[config.mk]
export PLATFORM = ihp-sg13g2
export DESIGN_NAME = pipeline_ctrl_flat
export DESIGN_NICKNAME = d
export VERILOG_FILES = /design/src/rtl/pipe_pkg.sv /design/src/rtl/pipeline_ctrl_if.sv /design/src/rtl/pipeline_ctrl_hazard_scoreboard.sv /design/src/rtl/pipeline_ctrl.sv /design/src/flat_wrapper.sv
export SDC_FILE = /design/constraint.sdc
export NUM_CORES = 1
export LEC_CHECK = 0
export ABC_AREA = 0
export BUFFER_PORTS_ARGS = -buffer_cell sg13g2_buf_2
export CAP_MARGIN = 20
export CORE_MARGIN = 20
export CORE_UTILIZATION = 50
export DETAILED_ROUTE_END_ITERATION = 8
export GPL_TIMING_DRIVEN = 0
export PLACE_DENSITY = 0.78
export SLEW_MARGIN = 20
export SYNTH_ARGS = -nofsm -noshare
export SYNTH_HDL_FRONTEND = slang
export SYNTH_SLANG_ARGS = --single-unit
[constraint.sdc]
create_clock -name clk -period 1.41 [get_ports clk]
set_clock_uncertainty 0.2 [all_clocks]
set_input_delay 0.141 -clock clk [delete_from_list [all_inputs] [get_ports clk]]
set_output_delay 0.141 -clock clk [all_outputs]
set_load 0.02 [all_outputs]
[src/rtl/pipe_pkg.sv]
// Shared types and constants for the pipeline hazard/stall controller.
package pipe_pkg;

  typedef enum logic {
    ST_RUN      = 1'b0,
    ST_MEM_WAIT = 1'b1
  } state_t;

  localparam logic [4:0]  REG_ZERO   = 5'd0;
  localparam logic [7:0]  WAIT_LIMIT = 8'd255;
  localparam logic [15:0] STALL_MAX  = 16'hFFFF;

  // One in-flight register write: which rd it targets and whether it is real.
  typedef struct packed {
    logic       valid;
    logic [4:0] rd;
  } sb_entry_t;

  localparam sb_entry_t SB_EMPTY = '{valid: 1'b0, rd: REG_ZERO};

  // True when an in-flight write targets the given source register.
  function automatic logic entry_match(input sb_entry_t e, input logic [4:0] rs);
    return e.valid && (e.rd == rs);
  endfunction

endpackage

[src/rtl/pipeline_ctrl_if.sv]
// Handshake bundle between the pipeline datapath and its controller.
interface pipeline_ctrl_if;

  logic        id_valid;
  logic [4:0]  id_rs1;
  logic [4:0]  id_rs2;
  logic        id_rs1_used;
  logic        id_rs2_used;
  logic [4:0]  id_rd;
  logic        id_reg_wen;
  logic        ex_branch_taken;
  logic        mem_req;
  logic        mem_ready;

  logic        pc_en;
  logic        if_id_en;
  logic        id_ex_en;
  logic        ex_mem_en;
  logic        mem_wb_en;
  logic        if_id_flush;
  logic        id_ex_flush;
  logic [15:0] stall_cnt;
  logic        mem_timeout;
  logic        busy_wait;

  // Datapath side: reports stage status, consumes enables and flushes.
  modport master (
    output id_valid, id_rs1, id_rs2, id_rs1_used, id_rs2_used,
    output id_rd, id_reg_wen, ex_branch_taken, mem_req, mem_ready,
    input  pc_en, if_id_en, id_ex_en, ex_mem_en, mem_wb_en,
    input  if_id_flush, id_ex_flush, stall_cnt, mem_timeout, busy_wait
  );

  // Controller side.
  modport slave (
    input  id_valid, id_rs1, id_rs2, id_rs1_used, id_rs2_used,
    input  id_rd, id_reg_wen, ex_branch_taken, mem_req, mem_ready,
    output pc_en, if_id_en, id_ex_en, ex_mem_en, mem_wb_en,
    output if_id_flush, id_ex_flush, stall_cnt, mem_timeout, busy_wait
  );

endinterface

[src/rtl/pipeline_ctrl_hazard_scoreboard.sv]
// Tracks destination registers in EX/MEM/WB and flags read-after-write hazards
// for the instruction sitting in ID. WB is included because the register file
// does not forward a same-cycle write to its read ports.
module hazard_scoreboard
  import pipe_pkg::*;
(
  input  logic       clk,
  input  logic       reset,
  input  logic       advance,
  input  logic       branch_taken,
  input  logic       id_valid,
  input  logic [4:0] id_rs1,
  input  logic [4:0] id_rs2,
  input  logic       id_rs1_used,
  input  logic       id_rs2_used,
  input  logic [4:0] id_rd,
  input  logic       id_reg_wen,
  output logic       hazard
);

  sb_entry_t sb_ex;
  sb_entry_t sb_mem;
  sb_entry_t sb_wb;
  logic      rs1_hit;
  logic      rs2_hit;
  logic      push;

  // Match ID sources against every in-flight write; x0 never creates a dependency.
  always_comb begin
    rs1_hit = id_rs1_used && (id_rs1 != REG_ZERO) &&
              (entry_match(sb_ex, id_rs1) || entry_match(sb_mem, id_rs1) ||
               entry_match(sb_wb, id_rs1));
    rs2_hit = id_rs2_used && (id_rs2 != REG_ZERO) &&
              (entry_match(sb_ex, id_rs2) || entry_match(sb_mem, id_rs2) ||
               entry_match(sb_wb, id_rs2));
    hazard  = id_valid && (rs1_hit || rs2_hit);
    push    = id_valid && id_reg_wen && (id_rd != REG_ZERO) && !hazard && !branch_taken;
  end

  // Shift the write tracker along with the pipeline; hold it while memory is stalled.
  always_ff @(posedge clk or posedge reset) begin
    if (reset) begin
      sb_ex  <= SB_EMPTY;
      sb_mem <= SB_EMPTY;
      sb_wb  <= SB_EMPTY;
    end else if (advance) begin
      sb_wb  <= sb_mem;
      sb_mem <= sb_ex;
      sb_ex  <= push ? '{valid: 1'b1, rd: id_rd} : SB_EMPTY;
    end
  end

endmodule

[src/rtl/pipeline_ctrl.sv]
// Five-stage pipeline controller: stage enables/flushes, memory-wait FSM with
// watchdog, and a saturating count of cycles in which the PC did not advance.
module pipeline_ctrl
  import pipe_pkg::*;
(
  input  logic            clk,
  input  logic            reset,
  pipeline_ctrl_if.slave  bus
);

  state_t     state;
  logic [7:0] wait_cnt;
  logic       freeze;
  logic       hazard;

  assign freeze = bus.mem_req & ~bus.mem_ready;

  hazard_scoreboard u_scoreboard (
    .clk          (clk),
    .reset        (reset),
    .advance      (~freeze),
    .branch_taken (bus.ex_branch_taken),
    .id_valid     (bus.id_valid),
    .id_rs1       (bus.id_rs1),
    .id_rs2       (bus.id_rs2),
    .id_rs1_used  (bus.id_rs1_used),
    .id_rs2_used  (bus.id_rs2_used),
    .id_rd        (bus.id_rd),
    .id_reg_wen   (bus.id_reg_wen),
    .hazard       (hazard)
  );

  // Stage control with priority freeze > branch > hazard > run; a branch seen
  // during a freeze simply waits for the release cycle.
  always_comb begin
    bus.pc_en       = 1'b1;
    bus.if_id_en    = 1'b1;
    bus.id_ex_en    = 1'b1;
    bus.ex_mem_en   = 1'b1;
    bus.mem_wb_en   = 1'b1;
    bus.if_id_flush = 1'b0;
    bus.id_ex_flush = 1'b0;
    if (reset) begin
      bus.pc_en = 1'b1;
    end else if (freeze) begin
      bus.pc_en     = 1'b0;
      bus.if_id_en  = 1'b0;
      bus.id_ex_en  = 1'b0;
      bus.ex_mem_en = 1'b0;
      bus.mem_wb_en = 1'b0;
    end else if (bus.ex_branch_taken) begin
      bus.if_id_flush = 1'b1;
      bus.id_ex_flush = 1'b1;
    end else if (hazard) begin
      bus.pc_en       = 1'b0;
      bus.if_id_en    = 1'b0;
      bus.id_ex_flush = 1'b1;
    end
  end

  // Memory-wait FSM with a watchdog that latches once a wait runs 255 cycles past entry.
  always_ff @(posedge clk or posedge reset) begin
    if (reset) begin
      state           <= ST_RUN;
      bus.busy_wait   <= 1'b0;
      wait_cnt        <= '0;
      bus.mem_timeout <= 1'b0;
    end else begin
      case (state)
        ST_RUN: begin
          wait_cnt <= '0;
          if (freeze) begin
            state         <= ST_MEM_WAIT;
            bus.busy_wait <= 1'b1;
          end
        end
        ST_MEM_WAIT: begin
          if (!freeze) begin
            state         <= ST_RUN;
            bus.busy_wait <= 1'b0;
            wait_cnt      <= '0;
          end else begin
            if (wait_cnt != WAIT_LIMIT) begin
              wait_cnt <= wait_cnt + 8'd1;
            end
            if (wait_cnt == WAIT_LIMIT - 8'd1) begin
              bus.mem_timeout <= 1'b1;
            end
          end
        end
        default: begin
          state         <= ST_RUN;
          bus.busy_wait <= 1'b0;
          wait_cnt      <= '0;
        end
      endcase
    end
  end

  // Count every cycle the PC is held, saturating rather than wrapping.
  always_ff @(posedge clk or posedge reset) begin
    if (reset) begin
      bus.stall_cnt <= '0;
    end else if (!bus.pc_en && (bus.stall_cnt != STALL_MAX)) begin
      bus.stall_cnt <= bus.stall_cnt + 16'd1;
    end
  end

endmodule

[src/flat_wrapper.sv]
// flat-port wrapper written by rule: the top's interface ports become plain ports
module pipeline_ctrl_flat import pipe_pkg::*;
  (clk, reset, bus_id_valid, bus_id_rs1, bus_id_rs2, bus_id_rs1_used, bus_id_rs2_used, bus_id_rd, bus_id_reg_wen, bus_ex_branch_taken, bus_mem_req, bus_mem_ready, bus_pc_en, bus_if_id_en, bus_id_ex_en, bus_ex_mem_en, bus_mem_wb_en, bus_if_id_flush, bus_id_ex_flush, bus_stall_cnt, bus_mem_timeout, bus_busy_wait);
  pipeline_ctrl_if bus_i ();
  input  logic clk;
  input  logic reset;
  input wire logic [$bits(bus_i.id_valid)-1:0] bus_id_valid;
  input wire logic [$bits(bus_i.id_rs1)-1:0] bus_id_rs1;
  input wire logic [$bits(bus_i.id_rs2)-1:0] bus_id_rs2;
  input wire logic [$bits(bus_i.id_rs1_used)-1:0] bus_id_rs1_used;
  input wire logic [$bits(bus_i.id_rs2_used)-1:0] bus_id_rs2_used;
  input wire logic [$bits(bus_i.id_rd)-1:0] bus_id_rd;
  input wire logic [$bits(bus_i.id_reg_wen)-1:0] bus_id_reg_wen;
  input wire logic [$bits(bus_i.ex_branch_taken)-1:0] bus_ex_branch_taken;
  input wire logic [$bits(bus_i.mem_req)-1:0] bus_mem_req;
  input wire logic [$bits(bus_i.mem_ready)-1:0] bus_mem_ready;
  output wire logic [$bits(bus_i.pc_en)-1:0] bus_pc_en;
  output wire logic [$bits(bus_i.if_id_en)-1:0] bus_if_id_en;
  output wire logic [$bits(bus_i.id_ex_en)-1:0] bus_id_ex_en;
  output wire logic [$bits(bus_i.ex_mem_en)-1:0] bus_ex_mem_en;
  output wire logic [$bits(bus_i.mem_wb_en)-1:0] bus_mem_wb_en;
  output wire logic [$bits(bus_i.if_id_flush)-1:0] bus_if_id_flush;
  output wire logic [$bits(bus_i.id_ex_flush)-1:0] bus_id_ex_flush;
  output wire logic [$bits(bus_i.stall_cnt)-1:0] bus_stall_cnt;
  output wire logic [$bits(bus_i.mem_timeout)-1:0] bus_mem_timeout;
  output wire logic [$bits(bus_i.busy_wait)-1:0] bus_busy_wait;
  assign bus_i.id_valid = bus_id_valid;
  assign bus_i.id_rs1 = bus_id_rs1;
  assign bus_i.id_rs2 = bus_id_rs2;
  assign bus_i.id_rs1_used = bus_id_rs1_used;
  assign bus_i.id_rs2_used = bus_id_rs2_used;
  assign bus_i.id_rd = bus_id_rd;
  assign bus_i.id_reg_wen = bus_id_reg_wen;
  assign bus_i.ex_branch_taken = bus_ex_branch_taken;
  assign bus_i.mem_req = bus_mem_req;
  assign bus_i.mem_ready = bus_mem_ready;
  assign bus_pc_en = bus_i.pc_en;
  assign bus_if_id_en = bus_i.if_id_en;
  assign bus_id_ex_en = bus_i.id_ex_en;
  assign bus_ex_mem_en = bus_i.ex_mem_en;
  assign bus_mem_wb_en = bus_i.mem_wb_en;
  assign bus_if_id_flush = bus_i.if_id_flush;
  assign bus_id_ex_flush = bus_i.id_ex_flush;
  assign bus_stall_cnt = bus_i.stall_cnt;
  assign bus_mem_timeout = bus_i.mem_timeout;
  assign bus_busy_wait = bus_i.busy_wait;
  pipeline_ctrl u_core (.clk(clk), .reset(reset), .bus(bus_i));
endmodule
# == Word level (Yosys, flattened, before mapping) ==
# Cells that the tools add are included.
# classes
addsub,2
eq_ne,12
muxes,21
bitwise,3
n_reduce_logical,29
# op_table
cell,n
5-bit == test,6
"16-bit by 1-bit adder with 16-bit output, second input constant",1
1-bit logical AND,16
1-bit 2-to-1 mux,16
8-bit 2-to-1 mux,2
"16-bit inequality test, second input constant",1
8-bit one-hot mux with 2 select lines,1
5-bit nonzero test,3
"8-bit by 1-bit adder with 8-bit output, second input constant",1
"8-bit == test, second input constant",1
"8-bit inequality test, second input constant",1
6-bit 2-to-1 mux,1
1-bit logical OR,5
1-bit logical NOT,3
"3-bit inequality test, second input constant",1
3-bit AND reduction,1
"2-bit by 1-bit inequality test with 1-bit output, second input constant",1
"2-bit inequality test, second input constant",1
1-bit inverter,2
1-bit one-hot mux with 2 select lines,1
2-bit AND reduction,1
1-bit AND,1
# totals
ff_bits,45
elab_cells,78

# == Depth between registers and ports, before layout ==
# Gate-level depths: netlist (run 1).
# logic_depth
ltp_word,13
mapped_depth,9
ltp_nobuf,8

# == Hierarchy ==
# From an unflattened synthesis (run 1), not the netlist that was laid out.
# hier_totals
hier_cells,239
hier_area_um2,4314.6
# modules_own_cells
module,instances,cells_per_inst,area_each_um2,seq_area_each_um2
pipeline_ctrl,1,133,2326.0,1322.7
hazard_scoreboard,1,106,1988.5,881.8

# == Least setup slack after synthesis (run 1) ==
# Ideal clock, no wire load.
# synth_timing
kind,register to register
start,register u_core.bus.stall_cnt[0] (netlist name)
end,register u_core.bus.stall_cnt[14] (netlist name)
t_arrival_ns,1.238
setup_slack_ns,-0.150
path_stages_with_launch,8
path_buffers,0
cell_sequence,dfrbpq_1 and3_1 nand4_1 or2_1 nor2_2 nand4_1 nor3_2 mux2_1
# synth_via
elab_chain_len,2
# synth_rtl
element
branches (longest 2 deep; another with 16-bit by 1-bit adder with 16-bit output)
# Parallel ways; which one is timed is not known.
# A chain may end at the register's enable or synchronous reset.

# == Worst setup path in the final report (run 1) ==
# layout_timing
start,register u_core.u_scoreboard.sb_ex[1] in the netlist's numbering
end,output bus_id_ex_flush
# layout_via
elab_chain_len,11
# layout_rtl
element,line,source
start: declaration,pipeline_ctrl_hazard_scoreboard.sv:21,sb_entry_t sb_ex;
start signal: assignment,pipeline_ctrl_hazard_scoreboard.sv:49,"sb_ex <= push ? '{valid: 1'b1, rd: id_rd} : SB_EMPTY;"
5-bit == test,pipe_pkg.sv:23,return e.valid && (e.rd == rs);
1-bit logical AND,pipe_pkg.sv:23,
1-bit logical OR (on tied branches) (2 in a row),"pipeline_ctrl_hazard_scoreboard.sv:31, pipeline_ctrl_hazard_scoreboard.sv:34",
1-bit logical AND (on tied branches),"pipeline_ctrl_hazard_scoreboard.sv:30, pipeline_ctrl_hazard_scoreboard.sv:33",
1-bit logical OR (*),pipeline_ctrl_hazard_scoreboard.sv:36,hazard = id_valid && (rs1_hit || rs2_hit);
1-bit logical AND (*),pipeline_ctrl_hazard_scoreboard.sv:36,
1-bit 2-to-1 mux (*),pipeline_ctrl.sv:54,end else if (hazard) begin
1-bit 2-to-1 mux (*),pipeline_ctrl.sv:51,end else if (bus.ex_branch_taken) begin
1-bit 2-to-1 mux (*),pipeline_ctrl.sv:45,end else if (freeze) begin
1-bit 2-to-1 mux (*),pipeline_ctrl.sv:43,if (reset) begin
end: declaration,flat_wrapper.sv:23,output wire logic [$bits(bus_i.id_ex_flush)-1:0] bus_id_ex_flush;
# Mark *: on every way between the ends. The rest lies on a longest branch, timed or not.

==> results by group, run 1 <==
Place
  – Pre-CTS WS: -0.4039 ns
  – Placed insts: 315
  – Placed cell area: 4982 um2
  – Dpl hpwl: around 6500 um
  – Routability cong.: 0.5311
  – IO Port Bufs: 48

Layout
  – Final Non-Filler Cells: 372
  – Share of layout cells above drive strength 1: 0.3145
  – N_diodes: 0
  – Area Overhead vs Synth: 32.03%
  – Design area: around 5800 um2
  – Final #Nets: slightly below 400

Route
  – DRC viols: 0
  – WL Metal2: 5198 um
  – Metal3 routed WL: approximately 3800 um
  – WL/cell: about 25 um
  – Via total after detailed routing: 2160
  – Top routing layer in use: Metal4
  – DRT Pass-1 Iters: 4
  – Total routed wirelength: 9202 um
  – Drt via density: just under 6
  – WL Metal4: 183 um
  – DR iter-0 viols: 109
  – Antenna Nets Post-Route: 0

STA
  – Post-route setup TNS: -3.518 ns
  – RSZ-0062 raised after global routing: true
  – Worst rel slew slack: 0.9071
  – Slew Limit Fails: 0
  – Post-route setup slack: -0.3097 ns
  – Worst Tran Pin Value: 0.2330 ns
  – Max-fanout violation count: 0
  – Final Hold Vio Count: 0
  – Fmax: 0.5815 GHz
  – Final Cycle Share: 1.220
  – Final Setup Violations: 19
  – Crit path time final: 1.720 ns

Critical path
  – CP endpoint kind: output pin
  – Required time of the critical path: 1.07 ns
  – Reg2reg path depth: 12
  – R2r startpoint: u_core.u_scoreboard.sb_mem[1]
  – Reg-to-reg critical path endpoint: u_core.bus.stall_cnt[9]
  – Crit Path Category: flop to output pin
  – R2R setup slack: -0.22 ns
  – CP arrival: 1.38 ns
  – Worst setup SP type: flop
  – Max FO, Critical Path: 3

Min path
  – Worst hold stages: 4
  – Min-delay src: bus_id_valid
  – Hold Crit Class: input pin to flop
  – Hold EP: u_core.u_scoreboard.sb_ex[5]

Synthesis
  – Register area share after synthesis: 0.4984
  – Unique cell type count in the Yosys netlist: 28
  – Warnings, synthesis: 1
  – Leading area contributor after synthesis: dfrbpq_1
  – Top cell type's share of synthesized area: 0.4984
  – Syn_nets: 277
  – Synth Cell Area: 4424 um2
  – Syn Area/Cell: 17.48 um2
  – Number of register bits inferred by synthesis: 45
  – Ranking of synthesized cells by area: dfrbpq_1, xor2_1, mux2_1
  – Synthesized instance count: 253

Floorplanning
  – Initial Utilization: 0.5209
  – Die W: around 130 um
  – Die Ht: 134.1 um
  – Well Taps: 0
  – Core Region: 8491 um2
  – Rows: 24
  – DIE AREA: around 18000 um2
  – Ports: 49

Clock tree
  – Worst-skew pair later-pin latency: about 0.24 ns
  – CTS tree: done
  – Clk buf depth: 2
  – CTS Buf Count: 9
  – Root Driver: buf_4
  – Worst-path clk slew: approximately 0.050 ns
  – H-tree levels: 3
  – Sink Count: 45

Global routing
  – GRT overflow: 0
  – Initial antenna violation count: 0
  – Gr usage total: 0.07005
  – Vias in the first global route: 2176
  – First-pass GRT wire length: between 10000 and 15000 um
  – Largest net degree at the start of global routing: 9

Pwr
  – Total power: 3.023 mW
  – Peak supply drop: 4.871 mV
  – Pwr Density: 517.6 nW/um2
  – Lkg Pwr: 208.9 nW

Job
  – Max_cap viols: 0

Status
  – Status: finished, violations left
  – Failing checks: negative setup slack
-- per-layer routing --
| layer | GRT usage | vias up |
|---|---|---|
| Metal3 | 0.1037 | 33 |
| Metal5 | 0 | - |
| Metal2 | 0.1873 | 1000 |
| Metal1 | - | 1127 |
| Metal4 | 0 | 0 |
-- Yosys cell counts, drive strengths merged --
| library cell | number |
|---|---|
| a21o | 2 |
| nor3 | 9 |
| inv | 14 |
| xnor2 | 9 |
| and4 | 1 |
| nand2b | 5 |
| nor2b | 2 |
| and3 | 3 |
| nand2 | 28 |
| and2 | 7 |
| nand4 | 5 |
| a22oi | 2 |
| a21oi | 6 |
| nor2 | 18 |
| buf | 9 |
| dfrbpq | 45 |
| a221oi | 1 |
| nor4 | 8 |
| mux2 | 15 |
| or4 | 2 |
| or2 | 1 |
| nand3 | 9 |
| o21ai | 18 |
| xor2 | 33 |
| nand3b | 1 |
-- where the power goes --
part	switching, mW	internal [mW]
Combinational	0.261	0.236
Clock	0.305	0.273
Sequential	0.0632	1.88
Total	0.630	2.39
-- cell families after synthesis --
group | share of synthesized area
buf+inv | 0.03692
compound gates | 0.06315
mux | 0.06153
simple gates | 0.2022
flops | 0.4984
xor+xnor | 0.1378
-- stage by stage --
step,hold slack (ns),utilization
finish,0.01367,0.6878
global route,0.02429,0.6878
CTS,0.003532,0.6735
detailed placement,0.07715,0.5868
global placement,0.07243,0.5748
floorplan,0.04606,-
-- worst max-delay path, cell delays in order (launching register included) --
cell and delay, ns:
dfrbpq_2 0.21, xor2_1 0.12, nor4_2 0.15, nand3_1 0.13
a21oi_1 0.10, nor2_2 0.06, o21ai_1 0.10, and3_1 0.17
buf_8 0.09
-- timing repair --
item	in CTS	in global routing
setup buffers	25	10
resized for setup	50	6
hold endpoints to repair	6	0
hold buffers	7	0
pin swaps	40	16
setup endpoints to repair	25	28
-- worst max-delay path by stage --
stage	slack (ns)	depth (start not counted)	endpoint	from
3_5_place_dp	-0.40	11	u_core.bus.stall_cnt[6]	bus_id_rs2[3]
3_3_place_gp	-0.18	10	u_core.bus.stall_cnt[2]	bus_id_rs2[3]
4_1_cts	-0.29	8	bus_id_ex_flush	u_core.u_scoreboard.sb_wb[2]
6_report	-0.31	8	bus_id_ex_flush	u_core.u_scoreboard.sb_ex[1]
2_1_floorplan	-0.10	7	u_core.bus.stall_cnt[14]	u_core.bus.stall_cnt[0]
5_1_grt	-0.41	8	bus_id_ex_flush	u_core.u_scoreboard.sb_ex[1]
-- cells in the final DEF (no fill, tap or decap), drive strengths merged --
master	instances
buf	118
dfrbpq	45
xor2	33
nand2	28
o21ai	18
nor2	18
inv	17
mux2	15
xnor2	9
nand3	9
nor3	9
nor4	8
and2	7
dlygate4sd3	7
a21oi	6
nand2b	5
nand4	5
and3	3
or4	2
a22oi	2
a21o	2
nor2b	2
a221oi	1
or2	1
and4	1
nand3b	1
-- final cells by class --
class / instances / area [um2]
plain buffers: 9 / 114.3
clock buffers: 13 / 159.7
clock inverters: 3 / 16.33
fillers: 379 / 2651
inverters: 14 / 78.02
multi-input cells: 185 / 2174
flip-flops and latches: 45 / 2243
repair buffers: 103 / 1056
-- sequential cells by signal (all words and copies together) (netlist names) --
signal                      count
u_core.bus.stall_cnt           16
u_core.wait_cnt                 8
u_core.u_scoreboard.sb_ex       6
u_core.u_scoreboard.sb_mem      6
u_core.u_scoreboard.sb_wb       6
u_core.bus.busy_wait            1
u_core.bus.mem_timeout          1
u_core.state                    1
(Power assumes the default switching activity.)
==> run 2, diff against run 1 <==
CELL_PAD_IN_SITES_DETAIL_PLACEMENT = 1   (was default)
CELL_PAD_IN_SITES_GLOBAL_PLACEMENT = 2   (was default)
CORE_UTILIZATION = 34   (was 50)
PLACE_DENSITY = 0.79   (was 0.78)
SKIP_LAST_GASP = 1   (was default)
==> run 2 against run 1 <==
Against the previous run: the run still ends with negative setup slack unresolved; fmax fell by 5.3%; final area up 2.3%; largest power group unchanged; critical path depth is 5 higher; register-to-register slack worse by 0.19 ns; combinational power decreased by 3%; critical endpoint is now u_core.bus.stall_cnt[1]; sequential share of layout area shrank 0.89 points; count of clock-buffer cells in the layout fell by 1.
==> results by group, run 2 (synthesis results as in run 1) <==
Status
  – Status: finished, violations left
  – Failing checks: negative setup slack

Critical path
  – CP endpoint kind: flop
  – Max FO, Critical Path: 4
  – Crit path capture: u_core.bus.stall_cnt[1]
  – Reg-to-reg critical path endpoint: u_core.bus.stall_cnt[1]
  – Crit path from: u_core.u_scoreboard.sb_wb[4]
  – R2r startpoint: u_core.u_scoreboard.sb_wb[4]
  – Crit-path max cell delay: 0.21 ns
  – Required time of the critical path: 1.32 ns
  – Reg2reg path depth: 13
  – Crit-path most repeated cell: buf_8
  – Crit. path cell count: 13
  – Crit-path cells: xor2_1 > nor4_2 > nand3_1 > a21oi_2 > a221oi_1 > buf_4 > buf_8 > buf_16 > buf_1 > buf_8 > buf_8 > nor2_2 > xor2_1
  – Worst path slowest cell: dfrbpq_2
  – R2R setup slack: -0.41 ns
  – Worst setup SP type: flop
  – Crit Path Category: flop to flop
  – CP delay by family, top: buffers and inverters
  – CP arrival: 1.72 ns
  – Crit path buffers/inverters: 6

STA
  – Fmax: 0.5509 GHz
  – Final Setup Violations: 24
  – Crit path time final: approximately 1.8 ns
  – Worst rel slew slack: 0.9053
  – Slew Limit Fails: 0
  – Worst Tran Pin Value: ~0.24 ns
  – RSZ-0062 raised after global routing: true
  – Max-fanout violation count: 0
  – Post-route setup slack: -0.4052 ns
  – Final Cycle Share: 1.287
  – Final Hold Vio Count: 0

Layout
  – Most common cell after layout, fill and taps aside: buf_2
  – Area Overhead vs Synth: 35.07%
  – Largest regs: u_core.bus.stall_cnt (16), u_core.wait_cnt (8)
  – Final #Nets: 393
  – Max FFs per register: 16
  – Highest-count cells in the layout ignoring fill and taps: buf_2, buf_1, xor2_1
  – N_diodes: 0
  – Final core occ: 0.4791
  – Share of layout cells above drive strength 1: 0.3244
  – Top reg by flops: u_core.bus.stall_cnt

Route
  – Drt via density: 5.614
  – Antenna Nets Post-Route: 0
  – DR iter-0 viols: 56
  – Total routed wirelength: between 9000 and 10000 um
  – WL/cell: 26.31 um
  – DRT Pass-1 Iters: 4
  – Via total after detailed routing: between 2k and 2.5k
  – DRC viols: 0

Global routing
  – Gr usage total: 0.05538
  – Largest net degree at the start of global routing: 9
  – First-pass GRT wire length: 14880 um
  – GRT overflow: 0
  – Vias in the first global route: roughly 2.3k
  – Initial antenna violation count: 0

Floorplanning
  – Core Region: around 12000 um2
  – Ports: approximately 50
  – Die Ht: roughly 150 um
  – Rows: 29
  – DIE AREA: roughly 24000 um2
  – Initial Utilization: 0.3547
  – Die W: 154.1 um
  – Well Taps: 0

Clock tree
  – Root Driver: buf_4
  – Worst-path clk slew: 0.05 ns
  – CTS Buf Count: 9
  – Worst-skew pair later-pin latency: 0.23 ns
  – H-tree levels: 3
  – CTS tree: done
  – Sink Count: 45
  – Clk buf depth: 2

Job
  – Max_cap viols: 0

Min path
  – Hold Crit Class: input pin to flop

Place
  – Routability cong.: roughly 0.52
  – IO Port Bufs: 48
  – Pre-CTS WS: -0.4443 ns
  – Dpl hpwl: ~7000 um

Pwr
  – Lkg Pwr: roughly 410 nW
  – Pwr Density: about 500 nW/um2
  – Peak supply drop: 8.071 mV
==> run 2: changes by cell type in the layout (fill, tap and decap cells not counted), moves of 2 or more <==
cell           delta
buf_2             +2
nor4_2            -2
nor4_1            +2
buf_1             -7
dlygate4sd3_1     +2
buf_16            +3
==> run 2: worst min-delay path: stages <==
cell,delay [ns]
buf_2,0.06
nand2b_2,0.04
inv_1,0.05
nand3_1,0.08
o21ai_1,0.06
==> run 2: metal layers <==
layer,track usage,up-vias,wire [um]
Metal2,0.1427,957,5616
Metal1,-,1127,-
Metal3,0.08571,10,4169
Metal4,0,0,27
Metal5,0,-,0
==> run 2: repair_timing <==
action / in CTS / in global routing
setup endpoints to repair: 25 / 28
hold buffers: 8 / 1
pin swaps: 24 / 28
setup buffers: 22 / 15
hold endpoints to repair: 6 / 1
gates resized for setup: 39 / 29
==> run 2: cell type report <==
cell class	count	area, um2
timing repair buffer	105	1192
sequential	45	2241
multi-input combinational	185	2159
fill	846	6496
inverter	14	78.02
clock buffer	12	152.4
clock inverter	3	16.33
buffer	9	136.1
==> run 2: through the flow <==
step	setup TNS [ns]	cells	hold slack (ns)	power [mW]	area (um2)
floorplan	-0.2247	253	0.04606	2.185	4445
global placement	-4.789	301	0.07241	2.350	4881
detailed placement	-7.976	314	0.07165	2.371	4975
CTS	-4.820	359	0.004705	2.986	5657
global route	-8.326	373	0.06201	3.117	5975
finish	-5.729	373	0.04474	3.000	5975
==> run 2: worst min-delay path by stage <==
stage	start	to	slack, ns	cells after the start
3_3_place_gp	u_core.bus.stall_cnt[2]	u_core.bus.stall_cnt[2]	0.07	1
5_1_grt	bus_ex_branch_taken	u_core.u_scoreboard.sb_ex[2]	0.06	5
3_5_place_dp	u_core.bus.stall_cnt[2]	u_core.bus.stall_cnt[2]	0.07	1
2_1_floorplan	bus_id_rd[0]	u_core.u_scoreboard.sb_ex[0]	0.05	2
6_report	bus_mem_req	u_core.wait_cnt[1]	0.04	5
4_1_cts	bus_mem_req	u_core.wait_cnt[4]	0.005	5
==> run 2: report_power, final <==
group / switching [mW] / internal [mW]
sequential: 0.0724 / 1.88
combinational: 0.251 / 0.232
clock: 0.294 / 0.265
total: 0.618 / 2.38
==> run 3, diff against run 2 <==
CORE_UTILIZATION = 37   (was 34)
PLACE_DENSITY = 0.82   (was 0.79)
clock period = 1.8 ns   (was 1.41 ns; I/O delays follow)
==> run 3 against run 2 <==
Against the previous run: setup slack gained 0.43 ns; die area shrank 6.0%; the run now ends clean; critical endpoint is now bus_pc_en; routed wire length shrank 3.3%; clock power shrank 26%.
==> results by group, run 3 (synthesis results as in run 1) <==
Status
  – Status: finished clean

Floorplanning
  – Die Ht: 149.3 um
  – Initial Utilization: 0.3836
  – Ports: 49
  – Well Taps: 0
  – Core Region: approximately 12000 um2
  – Die W: around 150 um
  – DIE AREA: 22300 um2
  – Rows: 28

Global routing
  – Initial antenna violation count: 0
  – Largest net degree at the start of global routing: 9
  – Vias in the first global route: about 2.2k
  – Gr usage total: 0.05990
  – First-pass GRT wire length: approximately 15000 um
  – GRT overflow: 0

Layout
  – Final core occ: 0.4742
  – Area Overhead vs Synth: 23.63%
  – Top reg by flops: u_core.bus.stall_cnt
  – Fillers: 805
  – Share of layout cells above drive strength 1: 0.2638
  – Highest-count cells in the layout ignoring fill and taps: buf_2, xor2_1, dfrbpq_1
  – Max FFs per register: 16
  – Design area: 5469 um2
  – N_diodes: 0
  – Most common cell after layout, fill and taps aside: buf_2
  – Largest regs: u_core.bus.stall_cnt (16), u_core.wait_cnt (8)
  – Final #Nets: 368

STA
  – RSZ-0062 raised after global routing: true
  – Fmax: 0.5630 GHz
  – Post-route setup slack: 0.02378 ns
  – Worst hold slack: between 0.06 and 0.07 ns
  – Max-fanout violation count: 0
  – Post-route setup TNS: 0 ns
  – Final Setup Violations: 0
  – Final Hold Vio Count: 0
  – Slew Limit Fails: 0
  – Worst Tran Pin Value: 0.3610 ns
  – Final Cycle Share: 0.9868
  – Crit path time final: 1.776 ns
  – Worst rel slew slack: 0.8560

Route
  – Via total after detailed routing: approximately 2.0k
  – DRT Pass-1 Iters: 2
  – DR iter-0 viols: 72
  – Antenna Nets Post-Route: 0
  – Drt via density: 5.800
  – WL/cell: 27.50 um
  – Total routed wirelength: about 9500 um
  – DRC viols: 0

Clock tree
  – Worst-path clk slew: 0.05 ns
  – Sink Count: 45
  – Worst-skew pair later-pin latency: 0.23 ns
  – Clk buf depth: 2
  – CTS Buf Count: 9
  – H-tree levels: 3
  – CTS tree: done
  – Root Driver: buf_4

Pwr
  – Peak supply drop: 6.185 mV
  – Pwr Density: roughly 410 nW/um2
  – Lkg Pwr: 374.2 nW

Critical path
  – Crit Path Category: flop to output pin
  – Worst setup SP type: flop
  – Required time of the critical path: 1.42 ns
  – CP endpoint kind: output pin
  – R2r startpoint: u_core.u_scoreboard.sb_mem[0]
  – R2R setup slack: 0.10 ns
  – CP arrival: approximately 1.4 ns
  – Reg-to-reg critical path endpoint: u_core.bus.stall_cnt[7]
  – Reg2reg path depth: 10
  – Max FO, Critical Path: 4

Min path
  – Hold EP: u_core.u_scoreboard.sb_ex[5]
  – Min-delay src: bus_id_valid
  – Worst hold stages: 4
  – Hold Crit Class: input pin to flop

Place
  – Dpl hpwl: ~7000 um
  – Pre-CTS WS: -0.04760 ns
  – Routability cong.: roughly 0.52
  – IO Port Bufs: 48
  – Placed cell area: 4946 um2

Job
  – Max_cap viols: 0
## run 3: how the worst max path moves through the flow
stage	slack (ns)	startpoint	endpoint
5_1_grt	-0.08	u_core.u_scoreboard.sb_mem[0]	bus_pc_en
6_report	0.02	u_core.u_scoreboard.sb_mem[0]	bus_pc_en
3_5_place_dp	-0.05	bus_id_rs2[4]	u_core.bus.stall_cnt[7]
4_1_cts	-0.00009	u_core.u_scoreboard.sb_ex[2]	bus_pc_en
3_3_place_gp	-0.21	reset	bus_id_ex_flush
2_1_floorplan	0.24	u_core.bus.stall_cnt[0]	u_core.bus.stall_cnt[14]
## run 3: metal layers
layer / track usage / up-vias / wire, um
Metal5: 0 / - / 0
Metal4: 0 / 0 / 36
Metal3: 0.09428 / 8 / 4130
Metal2: 0.1523 / 919 / 5318
Metal1: - / 1074 / -
## run 3: repair_timing
| item | 4_1_cts | 5_1_grt |
|---|---|---|
| gates resized for setup | 17 | 12 |
| hold endpoints to repair | 6 | 0 |
| setup endpoints to repair | 11 | 13 |
| hold buffers | 7 | 0 |
| setup buffers | 1 | 12 |
| pin swaps | 7 | 13 |
## run 3: final cells by class
cell class | count | area (um2) | share of cell area
Sequential cell | 45 | 2230 | 0.4078
Multi-Input combinational cell | 185 | 2130 | 0.3895
Timing Repair Buffer | 80 | 772.9 | 0.1413
Clock buffer | 9 | 130.6 | 0.02389
Buffer | 9 | 112.5 | 0.02057
Inverter | 14 | 76.20 | 0.01393
Clock inverter | 3 | 16.33 | 0.002986
## run 3: metrics by stage
stage / instances / power, mW
detailed placement: 313 / 1.840
floorplan: 253 / 1.698
global placement: 301 / 1.828
global route: 345 / 2.349
finish: 345 / 2.258
CTS: 333 / 2.270
## run 3: critical path, cell delays in order, from the launching register on
cell	delay (ns)
dfrbpq_2	0.22
xor2_1	0.16
nor4_2	0.08
a22oi_1	0.10
a21oi_2	0.11
a221oi_1	0.16
buf_4	0.13
buf_8	0.07
buf_8	0.07
buf_16	0.06
## run 3: power breakdown
| group | switching (mW) | internal (mW) |
|---|---|---|
| registers | 0.0639 | 1.47 |
| clock network | 0.224 | 0.189 |
| logic | 0.167 | 0.148 |
